===== src/rtl/uart_frame_deserializer_pkg.sv =====
// Shared definitions for the UART RX frame deserializer: FSM state encodings and default width.
package uart_frame_deserializer_pkg;

  localparam int DEFAULT_DATA_WIDTH = 8;

  typedef enum logic [1:0] {
    ST_IDLE   = 2'd0,
    ST_DATA   = 2'd1,
    ST_PARITY = 2'd2,
    ST_STOP   = 2'd3
  } state_t;

endpackage


===== src/rtl/uart_parity_check.sv =====
// Combinational parity checker: flags a mismatch between the received parity bit and the data word.
module uart_parity_check #(
  parameter int WIDTH = 8,
  parameter bit ODD   = 1'b0
) (
  input  logic [WIDTH-1:0] data,
  input  logic             parity_bit,
  output logic             err
);

  assign err = (^{data, parity_bit}) != ODD;

endmodule


===== src/rtl/uart_frame_deserializer.sv =====
// UART RX frame deserializer: assembles data bits from mid-bit samples, checks parity/stop bits,
// and holds the received word on a valid/ready output register.
//
//   state     | meaning
//   ST_IDLE   | waiting for frame_start_in
//   ST_DATA   | shifting in DATA_WIDTH data bits
//   ST_PARITY | waiting for the parity bit sample
//   ST_STOP   | checking STOP_BITS stop samples, commit on the last one
module uart_frame_deserializer
  import uart_frame_deserializer_pkg::*;
#(
  parameter int DATA_WIDTH = DEFAULT_DATA_WIDTH,
  parameter int LSB_FIRST  = 1,
  parameter int PARITY_EN  = 1,
  parameter int PARITY_ODD = 0,
  parameter int STOP_BITS  = 1
) (
  input  logic                  clk,
  input  logic                  reset,
  input  logic                  frame_start_in,
  input  logic                  bit_valid_in,
  input  logic                  sampled_bit_in,
  input  logic                  frame_abort_in,
  input  logic                  data_ready_in,
  output logic [DATA_WIDTH-1:0] data_out,
  output logic                  data_valid_out,
  output logic                  parity_err_out,
  output logic                  stop_err_out,
  output logic                  overrun_out,
  output logic                  busy_out
);

  localparam int CNT_W = $clog2(DATA_WIDTH + 1);
  localparam logic [CNT_W-1:0] LAST_BIT = CNT_W'(DATA_WIDTH - 1);

  state_t                  state;
  logic [CNT_W-1:0]        bit_cnt;
  logic [DATA_WIDTH-1:0]   shift_reg;
  logic                    stop_cnt;
  logic                    parity_err_acc;
  logic                    stop_err_acc;

  logic                    parity_calc_err;
  logic                    last_stop;
  logic                    stop_err_final;
  logic                    start_frame;
  logic                    accept;

  uart_parity_check #(
    .WIDTH (DATA_WIDTH),
    .ODD   (PARITY_ODD != 0)
  ) u_parity_check (
    .data       (shift_reg),
    .parity_bit (sampled_bit_in),
    .err        (parity_calc_err)
  );

  always_comb begin
    last_stop      = (state == ST_STOP) && bit_valid_in && !frame_abort_in &&
                     ((STOP_BITS == 1) || stop_cnt);
    stop_err_final = stop_err_acc | ~sampled_bit_in;
    // A start pulse coinciding with the final stop strobe chains straight into the next frame.
    start_frame    = frame_start_in && !frame_abort_in && ((state == ST_IDLE) || last_stop);
    accept         = data_valid_out && data_ready_in;
  end

  assign busy_out = (state != ST_IDLE);

  always_ff @(posedge clk) begin
    if (reset) begin
      state          <= ST_IDLE;
      bit_cnt        <= '0;
      shift_reg      <= '0;
      stop_cnt       <= 1'b0;
      parity_err_acc <= 1'b0;
      stop_err_acc   <= 1'b0;
      data_out       <= '0;
      data_valid_out <= 1'b0;
      parity_err_out <= 1'b0;
      stop_err_out   <= 1'b0;
      overrun_out    <= 1'b0;
    end else begin
      overrun_out <= 1'b0;

      // Commit into a full, unaccepted output register drops the new frame.
      if (last_stop) begin
        if (data_valid_out && !data_ready_in) begin
          overrun_out <= 1'b1;
        end else begin
          data_out       <= shift_reg;
          parity_err_out <= parity_err_acc;
          stop_err_out   <= stop_err_final;
          data_valid_out <= 1'b1;
        end
      end else if (accept) begin
        data_out       <= '0;
        parity_err_out <= 1'b0;
        stop_err_out   <= 1'b0;
        data_valid_out <= 1'b0;
      end

      if (frame_abort_in) begin
        state <= ST_IDLE;
      end else begin
        case (state)
          ST_IDLE: ;
          ST_DATA: begin
            if (bit_valid_in) begin
              if (LSB_FIRST != 0) begin
                shift_reg <= {sampled_bit_in, shift_reg[DATA_WIDTH-1:1]};
              end else begin
                shift_reg <= {shift_reg[DATA_WIDTH-2:0], sampled_bit_in};
              end
              bit_cnt <= bit_cnt + CNT_W'(1);
              if (bit_cnt == LAST_BIT) begin
                state    <= (PARITY_EN != 0) ? ST_PARITY : ST_STOP;
                stop_cnt <= 1'b0;
              end
            end
          end
          ST_PARITY: begin
            if (bit_valid_in) begin
              parity_err_acc <= parity_calc_err;
              state          <= ST_STOP;
            end
          end
          ST_STOP: begin
            if (bit_valid_in) begin
              stop_err_acc <= stop_err_final;
              stop_cnt     <= 1'b1;
              if (last_stop) begin
                state <= ST_IDLE;
              end
            end
          end
          default: state <= ST_IDLE;
        endcase

        if (start_frame) begin
          state          <= ST_DATA;
          bit_cnt        <= '0;
          shift_reg      <= '0;
          stop_cnt       <= 1'b0;
          parity_err_acc <= 1'b0;
          stop_err_acc   <= 1'b0;
        end
      end
    end
  end

endmodule

===== config.mk =====
export PLATFORM = ihp-sg13g2
export DESIGN_NAME = uart_frame_deserializer
export DESIGN_NICKNAME = d
export VERILOG_FILES = /design/src/rtl/uart_frame_deserializer_pkg.sv /design/src/rtl/uart_parity_check.sv /design/src/rtl/uart_frame_deserializer.sv
export SDC_FILE = /design/constraint.sdc
export NUM_CORES = 1
export LEC_CHECK = 0
export ABC_AREA = 1
export BUFFER_PORTS_ARGS = -buffer_cell sg13g2_buf_2
export CAP_MARGIN = 10
export CELL_PAD_IN_SITES_DETAIL_PLACEMENT = 1
export CELL_PAD_IN_SITES_GLOBAL_PLACEMENT = 1
export CORE_UTILIZATION = 41
export CTS_CLUSTER_SIZE = 4
export DETAILED_ROUTE_END_ITERATION = 6
export PLACE_DENSITY = 0.86
export REMOVE_ABC_BUFFERS = 1
export SLEW_MARGIN = 20
export SYNTH_ARGS = -nofsm -noshare
export SYNTH_HDL_FRONTEND = slang
export SYNTH_SLANG_ARGS = --single-unit

===== constraint.sdc =====
create_clock -name clk -period 1.08 [get_ports clk]
set_clock_uncertainty 0.2 [all_clocks]
set_input_delay 0 -clock clk [delete_from_list [all_inputs] [get_ports clk]]
set_output_delay 0 -clock clk [all_outputs]
set_load 0.02 [all_outputs]

Word level (Yosys, flattened, before mapping)
Index checks and enable logic that the tools add are counted.
- bits of input ports: 7
- logic and storage cells: 89
- bits in registers: 28
- reduce and logical (&&, ||, !) cells: 28
- $add $sub $neg: 1
- eq/ne operators: 15
- bitwise gates (word level): 4
- muxes and demuxes: 30
- operator list (kind ; count):
    8-bit two-way mux ; 6
    1-bit two-way mux ; 15
    3-bit inequality test, second input constant ; 5
    4-bit two-way mux ; 3
    2-bit inequality test, second input constant ; 6
    6-bit AND reduction ; 2
    2-bit nonzero test ; 6
    2-bit two-way mux ; 5
    3-bit AND reduction ; 3
    9-bit parity ; 1
    1-bit logical AND ; 6
    2-bit case mux with 3 select lines ; 1
    4-bit by 1-bit adder with 4-bit output, second input constant ; 1
    2-bit equality test, second input constant ; 2
    4-bit by 3-bit equality test with 1-bit output, second input constant ; 1
    4-bit nonzero test ; 1
    2-bit OR reduction ; 2
    1-bit inverter ; 3
    3-bit nonzero test ; 1
    3-bit OR reduction ; 1
    2-bit by 1-bit equality test with 1-bit output, second input constant ; 1
    1-bit zero test ; 2
    2-bit zero test ; 1
    2-bit AND reduction ; 1
    2 further kinds ; 2

Longest topological paths before layout
Gate-level depths: netlist (run 1).
- depth after elaboration: 7
- depth in mapped cells: 9
- depth with buffers taken out: 9

Cells and area by module
A second synthesis (run 1) with hierarchy kept.
- cells, all modules: 176
- area total of the unflattened synthesis: 2672.6 µm²
- by module, submodules not included (module ; seq. area each (µm²) ; instances ; cells each ; area an instance (µm²)):
    uart_frame_deserializer ; 1371.7 ; 1 ; 159 ; 2487.5
    uart_parity_check ; 0.0 ; 1 ; 17 ; 185.1

Least setup slack after synthesis (run 1)
OpenSTA, ideal clock, no wires.
- path kind: register -> register
- from: register data_valid_out
- to: register stop_err_out
- setup slack: 0.024 ns
- data arrival time: 0.729 ns
- setup time: 0.127 ns
- cell stages (with the launch flop): 6
- buffers on the path: 0
- data required time: 0.753 ns
- cell sequence: dfrbpq_1 > nor2b_1 > nor2_2 > a21oi_2 > nand2_1 > a21oi_1
- cells in the longest elaborated chain, start to end: 3
- elaborated cells on any way between the ends: 5
- ends and longest elaborated chain (item ; line ; text):
    start, declared ; uart_frame_deserializer.sv:26 ; output logic data_valid_out,
    start signal, assigned ; uart_frame_deserializer.sv:78 ; data_valid_out <= 1'b0;
    start signal, assigned ; uart_frame_deserializer.sv:93 ; data_valid_out <= 1'b1;
    start signal, assigned ; uart_frame_deserializer.sv:99 ; data_valid_out <= 1'b0;
    1-bit logical AND, on equally long branches ; uart_frame_deserializer.sv:87, uart_frame_deserializer.sv:64 ;
    2-bit inequality test (no line) / 2-bit nonzero test (equally long branches) ; - ;
    2-bit AND reduction (no line) (*) ; - ;
    end signal, assigned ; uart_frame_deserializer.sv:92 ; stop_err_out <= stop_err_final;
    end, declared ; uart_frame_deserializer.sv:28 ; output logic stop_err_out,
Every way passes the cells marked *; elsewhere a longest branch is shown, timed or not.
A chain may end at the register's enable or synchronous reset.

Worst setup path in the final report (run 1)
- from: register data_valid_out
- to: register data_out[0]
- cells in the longest elaborated chain, start to end: 3
- elaborated cells on any way between the ends: 5
- ends and longest elaborated chain (item ; line ; text):
    1-bit logical AND, on equally long branches ; uart_frame_deserializer.sv:87, uart_frame_deserializer.sv:64 ;
    2-bit inequality test (no line) / 2-bit nonzero test (equally long branches) ; - ;
    2-bit AND reduction (no line) (*) ; - ;
    end signal, assigned ; uart_frame_deserializer.sv:90 ; data_out <= shift_reg;
    end, declared ; uart_frame_deserializer.sv:25 ; output logic [DATA_WIDTH-1:0] data_out,
Marked as above.

==> results of run 1 <==
## per-layer routing
| metal | wire [um] | up-vias | global-route usage, % |
|---|---|---|---|
| Metal5 | 0 | - | 0 |
| Metal4 | 57 | 0 | 0 |
| Metal3 | 2070 | 4 | 8.10 |
| Metal2 | 3350 | 547 | 14.0 |
| Metal1 | - | 705 | - |
## cells by family (layout without fill, tap and decap cells)
| family | count (synthesis) | after routing | share of synthesized area, % |
|---|---|---|---|
| DFF | 28 | 28 | 52.0 |
| xor gates and xnor gates | 5 | 5 | 2.75 |
| buffers and inverters | 24 | 80 | 7.36 |
| AOI/OAI and AO/OA | 30 | 30 | 12.2 |
| and+or+nand+nor | 80 | 80 | 25.4 |
| other | 1 | 28 | 0.275 |
## synthesized netlist by cell type (3+ instances only)
library cell,number
a21oi_2,6
inv_1,15
nor2b_1,5
dfrbpq_1,28
inv_2,3
o21ai_1,4
nand2_1,33
a21oi_1,10
a22oi_1,10
xnor2_1,3
nor2_1,16
nor3_1,4
nand3_1,10
nor2_2,4
## cell type report
class,count,area (um2),share of cell area (%)
Tie cell,28,203,5.68
Multi-Input combinational cell,115,1160,32.3
Clock buffer,5,72.6,2.03
Sequential cell,28,1380,38.6
Inverter,20,142,3.95
Timing Repair Buffer,55,626,17.5
## timing repair
| action | CTS | global route |
|---|---|---|
| setup buffers | 2 | 6 |
| hold buffers | 3 | 2 |
| endpoints found under the setup margin | 20 | 24 |
| hold endpoints to repair | 28 | 26 |
| resized for setup | 7 | 31 |
| pin swaps | 5 | 13 |
## worst paths after layout
kind | startpoint | endpoint | slack [ns] | depth (start not counted)
setup / recovery | data_valid_out | data_out[0] | -0.06 | 6
hold / removal | sampled_bit_in | shift_reg[7] | -0.20 | 3
setup reg to reg | data_valid_out | data_out[0] | -0.06 | 6
hold reg to reg | stop_err_out | stop_err_out | 0.11 | 2
## stage by stage
step | hold WS, ns | area (um2) | setup WS, ns | std cells | setup TNS (ns)
floorplan | -0.147 | 2770 | -0.0326 | 191 | -0.341
global placement | -0.0106 | 3200 | -0.0330 | 233 | -0.206
detailed placement | -0.00830 | 3200 | -0.0665 | 233 | -0.464
CTS | -0.221 | 3360 | -0.0179 | 243 | -0.0573
global route | -0.206 | 3580 | -0.114 | 251 | -1.43
finish | -0.197 | 3580 | -0.0591 | 251 | -0.236
## worst reg2reg max path: cells and delay by family (launching register included)
kind	cells	stage delay, ns
simple gates	3	0.35
flops	1	0.19
compound gates	2	0.17
buf+inv	1	0.11
## cells in the final DEF, fill, tap and decap left out, drive strengths merged
master,instances
a21oi,16
a22oi,10
buf,55
dfrbpq,28
dlygate4sd3,5
inv,20
nand2,35
nand2b,3
nand3,10
nor2,20
nor2b,6
nor3,6
o21ai,4
tiehi,28
xnor2,3
xor2,2
## power breakdown
part	internal, mW	switching, mW	total (mW)
Combinational	0.0478	0.0635	0.111
Clock	0.172	0.226	0.398
Sequential	1.40	0.00165	1.40
Total	1.62	0.291	1.91
==> impl_metrics.yaml, run 1 <==
sta:
  period_needed_ns: 1.14
  fin_crit_sh_pct: 105
  hold_slack_ns: -0.197
  fmax_ghz: 0.878
  rsz0062_at_grt: "true"
  setup_viol_count_final: 10
  drv_fanout: 0
  slew_headroom_pct: 93.9
  slew_violations: 0
  setup_ws_ns: -0.0591
  worstMarginPinSlew_ns: 0.154
  finalHoldViolations: 13
logic_synthesis:
  yosys.area.top_type: "dfrbpq_1"
  syn-mean-instance-area_um2: 15.7
  ys_seq_area_share_pct: 52.0
  ys_types: 25
  ys.flop_type: "dfrbpq_1"
  syn-cell-area_um2: 2640
  synth_warnings: 1
  yosysTopAreaCellShare_pct: 52.0
  ys_seq_elements: 28
  syn-instance-count: 168
  synth_area_leaders: "dfrbpq_1 (52%), nand2_1 (9.1%), nor2_1 (4.4%)"
global_route:
  grt_pass1_vias: 1341
  gr-total-overflow: 0
  grt_usage_pct: 5.34
  grt_max_degree: 9
  antenna_found_initial: 0
  grt_pass1_wl_um: 8220
worst_setup_path:
  required_ns: 0.94
  cp_top_family: "simple AND/OR/NAND/NOR gates"
  endpoint_kind: "register"
  cp.arrival_ns: 1.00
  path_cells: "nor2b_1, nor2_2, a21oi_2, buf_8, a22oi_1, nor2_1"
  start_kind: "register"
  crit_fanout: 8
  slowest_delay_ns: 0.19
  criticalPathCategory: "register to register"
  crit_buf_inv: 1
  worst_path_max_delay_cell: "dfrbpq_1"
layout:
  layout-drive-gt1-share_pct: 33.5
  num-fill-cells: 430
  area_growth_pct: 35.6
  nets: 260
  final_core_util_pct: 59.4
  num_antenna_cells: 0
pwr:
  p_per_area_nw_per_um2: 534
  leakagePower_nw: 144
  ir_drop_mv: 3.86
  total_power_mw: 1.91
floorplanning:
  dieArea_um2: 13300
  core_area_um2: 6020
  fp.dieW_um: 115
  n_tap_cell: 0
  start_util_pct: 43.8
  die_y_um: 115
  ioPinCount: 20
  num_rows: 20
clock_tree:
  h-tree-depth: 2
  cts_sinks: 28
  clockBufferDepth: 2
  root_buffer: "buf_4"
  path_clk_slew_ns: 0.05
  tritoncts: "built"
  cts_made_buffers: 5
  worstSkewPairLatency_ns: 0.20
detailed_routing:
  drt_iter0_markers: 79
  vias: 1256
  firstDrtPassIters: 4
  drc: 0
  ant_nets: 0
  routed_wl_um: 5480
  wl_per_cell_um: 21.8
  viasPerCell: 5.00
min_path:
  worstHoldPathType: "primary input to register"
placement:
  gp_congestion: 0.496
  io_buffers: 19
  dp_hpwl_um: 3840
run_status:
  status: "complete, but fails checks"
  failed_checks: "hold timing, setup timing"
job:
  drv_cap: 0
(Power assumes the default switching activity.)
==> run 2: changes to the inputs <==
PLACE_DENSITY = unset   (was 0.86)
PLACE_DENSITY_LB_ADDON = 0.1   (was unset)
==> run 2 against run 1 <==
The run still ends with hold timing, setup timing unresolved. First-iteration DRC count is 49% lower. Register-to-register slack lost 0.02 ns. Non-clock buffer count rose by 7. Clock power is 2% lower. Sequential cell count is the same. Combinational power increased by 5%. Die area stayed put. Power fell by 0.13%. Via count rose by 5.1%. Critical path depth up 4. Sequential power barely moved. Routed wire length decreased by 2.9%. Critical path type unchanged. Largest cell class unchanged.
==> impl_metrics.yaml, run 2 (synthesis results as in run 1) <==
layout:
  area_growth_pct: 35.1
  layout-drive-gt1-share_pct: 27.5
  multi_input_area_um2: 1130
  seq_area_um2: 1380
  num-fill-cells: 427
  layout_common_cells: "nand2_1 (30), tiehi (28), buf_1 (28)"
  mostFrequentLayoutCell: "nand2_1"
  final_core_util_pct: 59.2
  num_antenna_cells: 0
  nets: 267
sta:
  rsz0062_at_grt: "true"
  slew_headroom_pct: 93.6
  fin_crit_sh_pct: 107
  fin_tns_setup_ns: -0.748
  period_needed_ns: 1.16
  fmax_ghz: 0.865
  worstMarginPinSlew_ns: 0.160
  slew_violations: 0
  setup_viol_count_final: 24
  drv_fanout: 0
  setup_ws_ns: -0.0757
  finalHoldViolations: 17
  hold_slack_ns: -0.206
detailed_routing:
  drc: 0
  wl_per_cell_um: 20.6
  firstDrtPassIters: 4
  vias: 1320
  viasPerCell: 5.12
  route.metal3.wl_um: 1960
  route.metal4.wl_um: 114
  drt-metal2-wl_um: 3250
  ant_nets: 0
  drt_iter0_markers: 40
  routed_wl_um: 5320
clock_tree:
  path_clk_slew_ns: 0.05
  h-tree-depth: 2
  cts_sinks: 28
  root_buffer: "buf_4"
  worstSkewPairLatency_ns: 0.20
  clockBufferDepth: 2
  cts_made_buffers: 5
  tritoncts: "built"
worst_setup_path:
  endpoint_kind: "register"
  start_kind: "register"
  required_ns: 0.96
  crit_fanout: 3
  criticalPathCategory: "register to register"
  cp.arrival_ns: 1.04
global_route:
  gr-total-overflow: 0
  grt_pass1_wl_um: 8290
  grt_pass1_vias: 1370
  grt_max_degree: 9
  antenna_found_initial: 0
  grt_usage_pct: 5.54
run_status:
  status: "complete, but fails checks"
  failed_checks: "hold timing, setup timing"
placement:
  dp_hpwl_um: 3930
  io_buffers: 19
  gp_congestion: 0.479
  dp_slack_ns: -0.0520
job:
  drv_cap: 0
floorplanning:
  start_util_pct: 43.8
  n_tap_cell: 0
  num_rows: 20
  ioPinCount: 20
  die_y_um: 115
  core_area_um2: 6020
  fp.dieW_um: 115
  dieArea_um2: 13300
pwr:
  p_per_area_nw_per_um2: 535
  ir_drop_mv: 5.14
  leakagePower_nw: 145
  total_power_mw: 1.91
min_path:
  worstHoldPathType: "primary input to register"
## run 2: cell count changes in the layout (fill, tap and decap cells not counted), moves of 2 or more
cell           change
nand2_1           +11
buf_4              -3
dlygate4sd3_1      +3
buf_2              -2
buf_1              +9
nand2_2           -11
inv_2              +2
## run 2: path summary, 6_finish.rpt
path / start / endpoint / slack, ns / depth (start not counted)
setup / recovery: state[0] / state[0] / -0.08 / 10
hold / removal: reset / data_out[6] / -0.21 / 2
setup reg to reg: state[0] / state[0] / -0.08 / 10
hold reg to reg: stop_err_out / stop_err_out / 0.11 / 2
## run 2: critical path, stage by stage (launching register included)
cell	delay [ns]
dfrbpq_2	0.21
nand2_2	0.06
inv_2	0.04
nand2_2	0.07
buf_1	0.09
a21oi_2	0.10
inv_2	0.07
buf_1	0.09
nand2_2	0.04
nor3_2	0.03
nor2_1	0.05
## run 2: layout make-up
type	instances	share of cell area, %
clock buffer	5	2.04
inverter	20	3.56
multi-input combinational	115	31.8
sequential	28	38.8
tie	28	5.70
timing repair buffer	62	18.2
## run 2: where the power goes
| group | internal (mW) | total [mW] | switching, mW |
|---|---|---|---|
| Clock | 0.172 | 0.389 | 0.218 |
| Sequential | 1.40 | 1.40 | 0.00142 |
| Combinational | 0.0525 | 0.117 | 0.0643 |
## run 2: what timing repair did
| action | in CTS | in global routing |
|---|---|---|
| gates resized for setup | 6 | 16 |
| endpoints found under the setup margin | 20 | 27 |
| endpoints found under the hold margin | 28 | 26 |
| hold buffers | 4 | 5 |
| setup buffers | 5 | 7 |
| pin swaps | 10 | 13 |
## run 2: through the flow
stage	cells	area, um2	hold slack, ns
2_1_floorplan	191	2770	-0.147
3_3_place_gp	233	3180	-0.000661
6_report	258	3570	-0.206
4_1_cts	247	3380	-0.212
3_5_place_dp	233	3180	0.00417
5_1_grt	258	3570	-0.208
## run 2: per-layer routing
layer	GRT usage, %	up-vias	share of wire, %
Metal1	-	723	-
Metal2	15.6	574	61
Metal3	7.68	23	37
Metal4	0	0	2.1
Metal5	0	-	0
==> run 3: changes to the inputs <==
CORE_UTILIZATION = 42   (was 41)
CTS_BUF_LIST = sg13g2_buf_2   (was unset)
==> run 3 against run 2 <==
The run still ends with hold timing, setup timing unresolved. Maximum frequency grew 1.0%. Sequential cell count unchanged. Setup slack gained 0.012 ns. Clock power fell by 21%. Routed wire length up 2.3%. Sequential power barely moved. Die area decreased by 1.7%. Global-route usage grew 0.47 points. Clock-buffer cell count did not move. Largest power group unchanged. Highest routed layer unchanged.
==> impl_metrics.yaml, run 3 (synthesis results as in run 1) <==
run_status:
  status: "complete, but fails checks"
  failed_checks: "hold timing, setup timing"
sta:
  setup_viol_count_final: 22
  hold_slack_ns: -0.0460
  worstMarginPinSlew_ns: 0.158
  setup_ws_ns: -0.0638
  rsz0062_at_grt: "true"
  fin_tns_setup_ns: -0.936
  drv_fanout: 0
  slew_headroom_pct: 93.7
  fin_crit_sh_pct: 106
  period_needed_ns: 1.14
  fmax_ghz: 0.874
  slew_violations: 0
  finalHoldViolations: 3
layout:
  nets: 269
  mostFrequentLayoutCell: "buf_2"
  layout-drive-gt1-share_pct: 32.7
  layout_common_cells: "buf_2 (29), tiehi (28), buf_1 (25)"
  num_antenna_cells: 0
  final_core_util_pct: 60.5
  area_growth_pct: 36.4
worst_setup_path:
  slowest_delay_ns: 0.22
  criticalPathCategory: "register to register"
  critical_path_depth: 6
  cp_top_family: "simple AND/OR/NAND/NOR gates"
  start_kind: "register"
  crit_fanout: 4
  reg2regPathDepth: 6
  crit_buf_inv: 1
  required_ns: 0.99
  path_cells: "nand2b_2, a22oi_1, o21ai_1, buf_1, nor3_1, nor2_1"
  cp.arrival_ns: 1.06
  endpoint_kind: "register"
  worst_path_max_delay_cell: "dfrbpq_2"
global_route:
  grt_pass1_vias: 1425
  grt_max_degree: 9
  grt_pass1_wl_um: 8680
  grt_usage_pct: 6.02
  antenna_found_initial: 0
  gr-total-overflow: 0
pwr:
  combPwrFrac_pct: 6.7
  p_per_area_nw_per_um2: 505
  seqPwrFrac_pct: 76.3
  leakagePower_nw: 137
  p_switching_uw: 281
  total_power_mw: 1.82
  pwr-share-clk_pct: 16.9
  switching_share_pct: 15.5
  ir_drop_mv: 3.95
  p_int_mw: 1.54
placement:
  gp_congestion: 0.457
  io_buffers: 19
  dp_slack_ns: -0.0349
  dp_hpwl_um: 3920
floorplanning:
  num_rows: 20
  core_area_um2: 5950
  start_util_pct: 44.4
  n_tap_cell: 0
  dieArea_um2: 13100
  die_y_um: 114
  ioPinCount: 20
  fp.dieW_um: 114
detailed_routing:
  drc: 0
  firstDrtPassIters: 4
  ant_nets: 0
  vias: 1321
  viasPerCell: 5.08
  routed_wl_um: 5450
  drt_iter0_markers: 81
  wl_per_cell_um: 20.9
job:
  drv_cap: 0
clock_tree:
  worstSkewPairLatency_ns: 0.21
  tritoncts: "built"
  cts_made_buffers: 5
  path_clk_slew_ns: 0.09
  clockBufferDepth: 2
  root_buffer: "buf_2"
  cts_sinks: 28
  h-tree-depth: 2
min_path:
  min_path_cells: 6
  worstHoldPathType: "primary input to register"
==> run 3: power groups by stage <==
stage               logic, mW  clock network (mW)  registers, mW
global placement       0.0808                   0           1.42
CTS                     0.103               0.324           1.39
detailed placement     0.0838                   0           1.42
floorplan              0.0451                   0           1.42
finish                  0.123               0.307           1.39
global route            0.134               0.361           1.38
==> run 3: worst min-delay path, stage by stage <==
cell	delay, ns
buf_2	0.07
inv_4	0.03
a22oi_1	0.07
buf_1	0.09
nand3_1	0.04
a21oi_1	0.06
==> run 3: stage by stage <==
step,std cells,instance area [um2]
3_3_place_gp,233,3160
5_1_grt,260,3600
3_5_place_dp,233,3160
4_1_cts,253,3470
6_report,260,3600
2_1_floorplan,191,2770
==> run 3: path summary, 6_finish.rpt <==
kind                 from           end  slack, ns
max reg2reg      state[1]      state[0]      -0.06
max              state[1]      state[0]      -0.06
min reg2reg  stop_err_out  stop_err_out       0.11
min          bit_valid_in      state[1]      -0.05
==> run 3: layout make-up <==
class,count,area [um2]
Multi-Input combinational cell,115,1150
Inverter,20,132
Sequential cell,28,1380
Tie cell,28,203
Timing Repair Buffer,64,686
Clock buffer,5,45.4
Fill cell,425,2350
==> run 3: routing by layer <==
metal / GRT usage, % / wire length (um) / vias up
Metal1: - / - / 724
Metal2: 15.5 / 3160 / 569
Metal3: 9.27 / 2180 / 28
Metal4: 0.0370 / 108 / 0
Metal5: 0 / 0 / -
==> run 3: what timing repair did <==
item / in CTS / in global routing
setup buffers: 8 / 6
setup endpoints to repair: 25 / 26
hold buffers: 7 / 1
gates resized for setup: 23 / 16
endpoints found under the hold margin: 28 / 13
pin swaps: 13 / 11
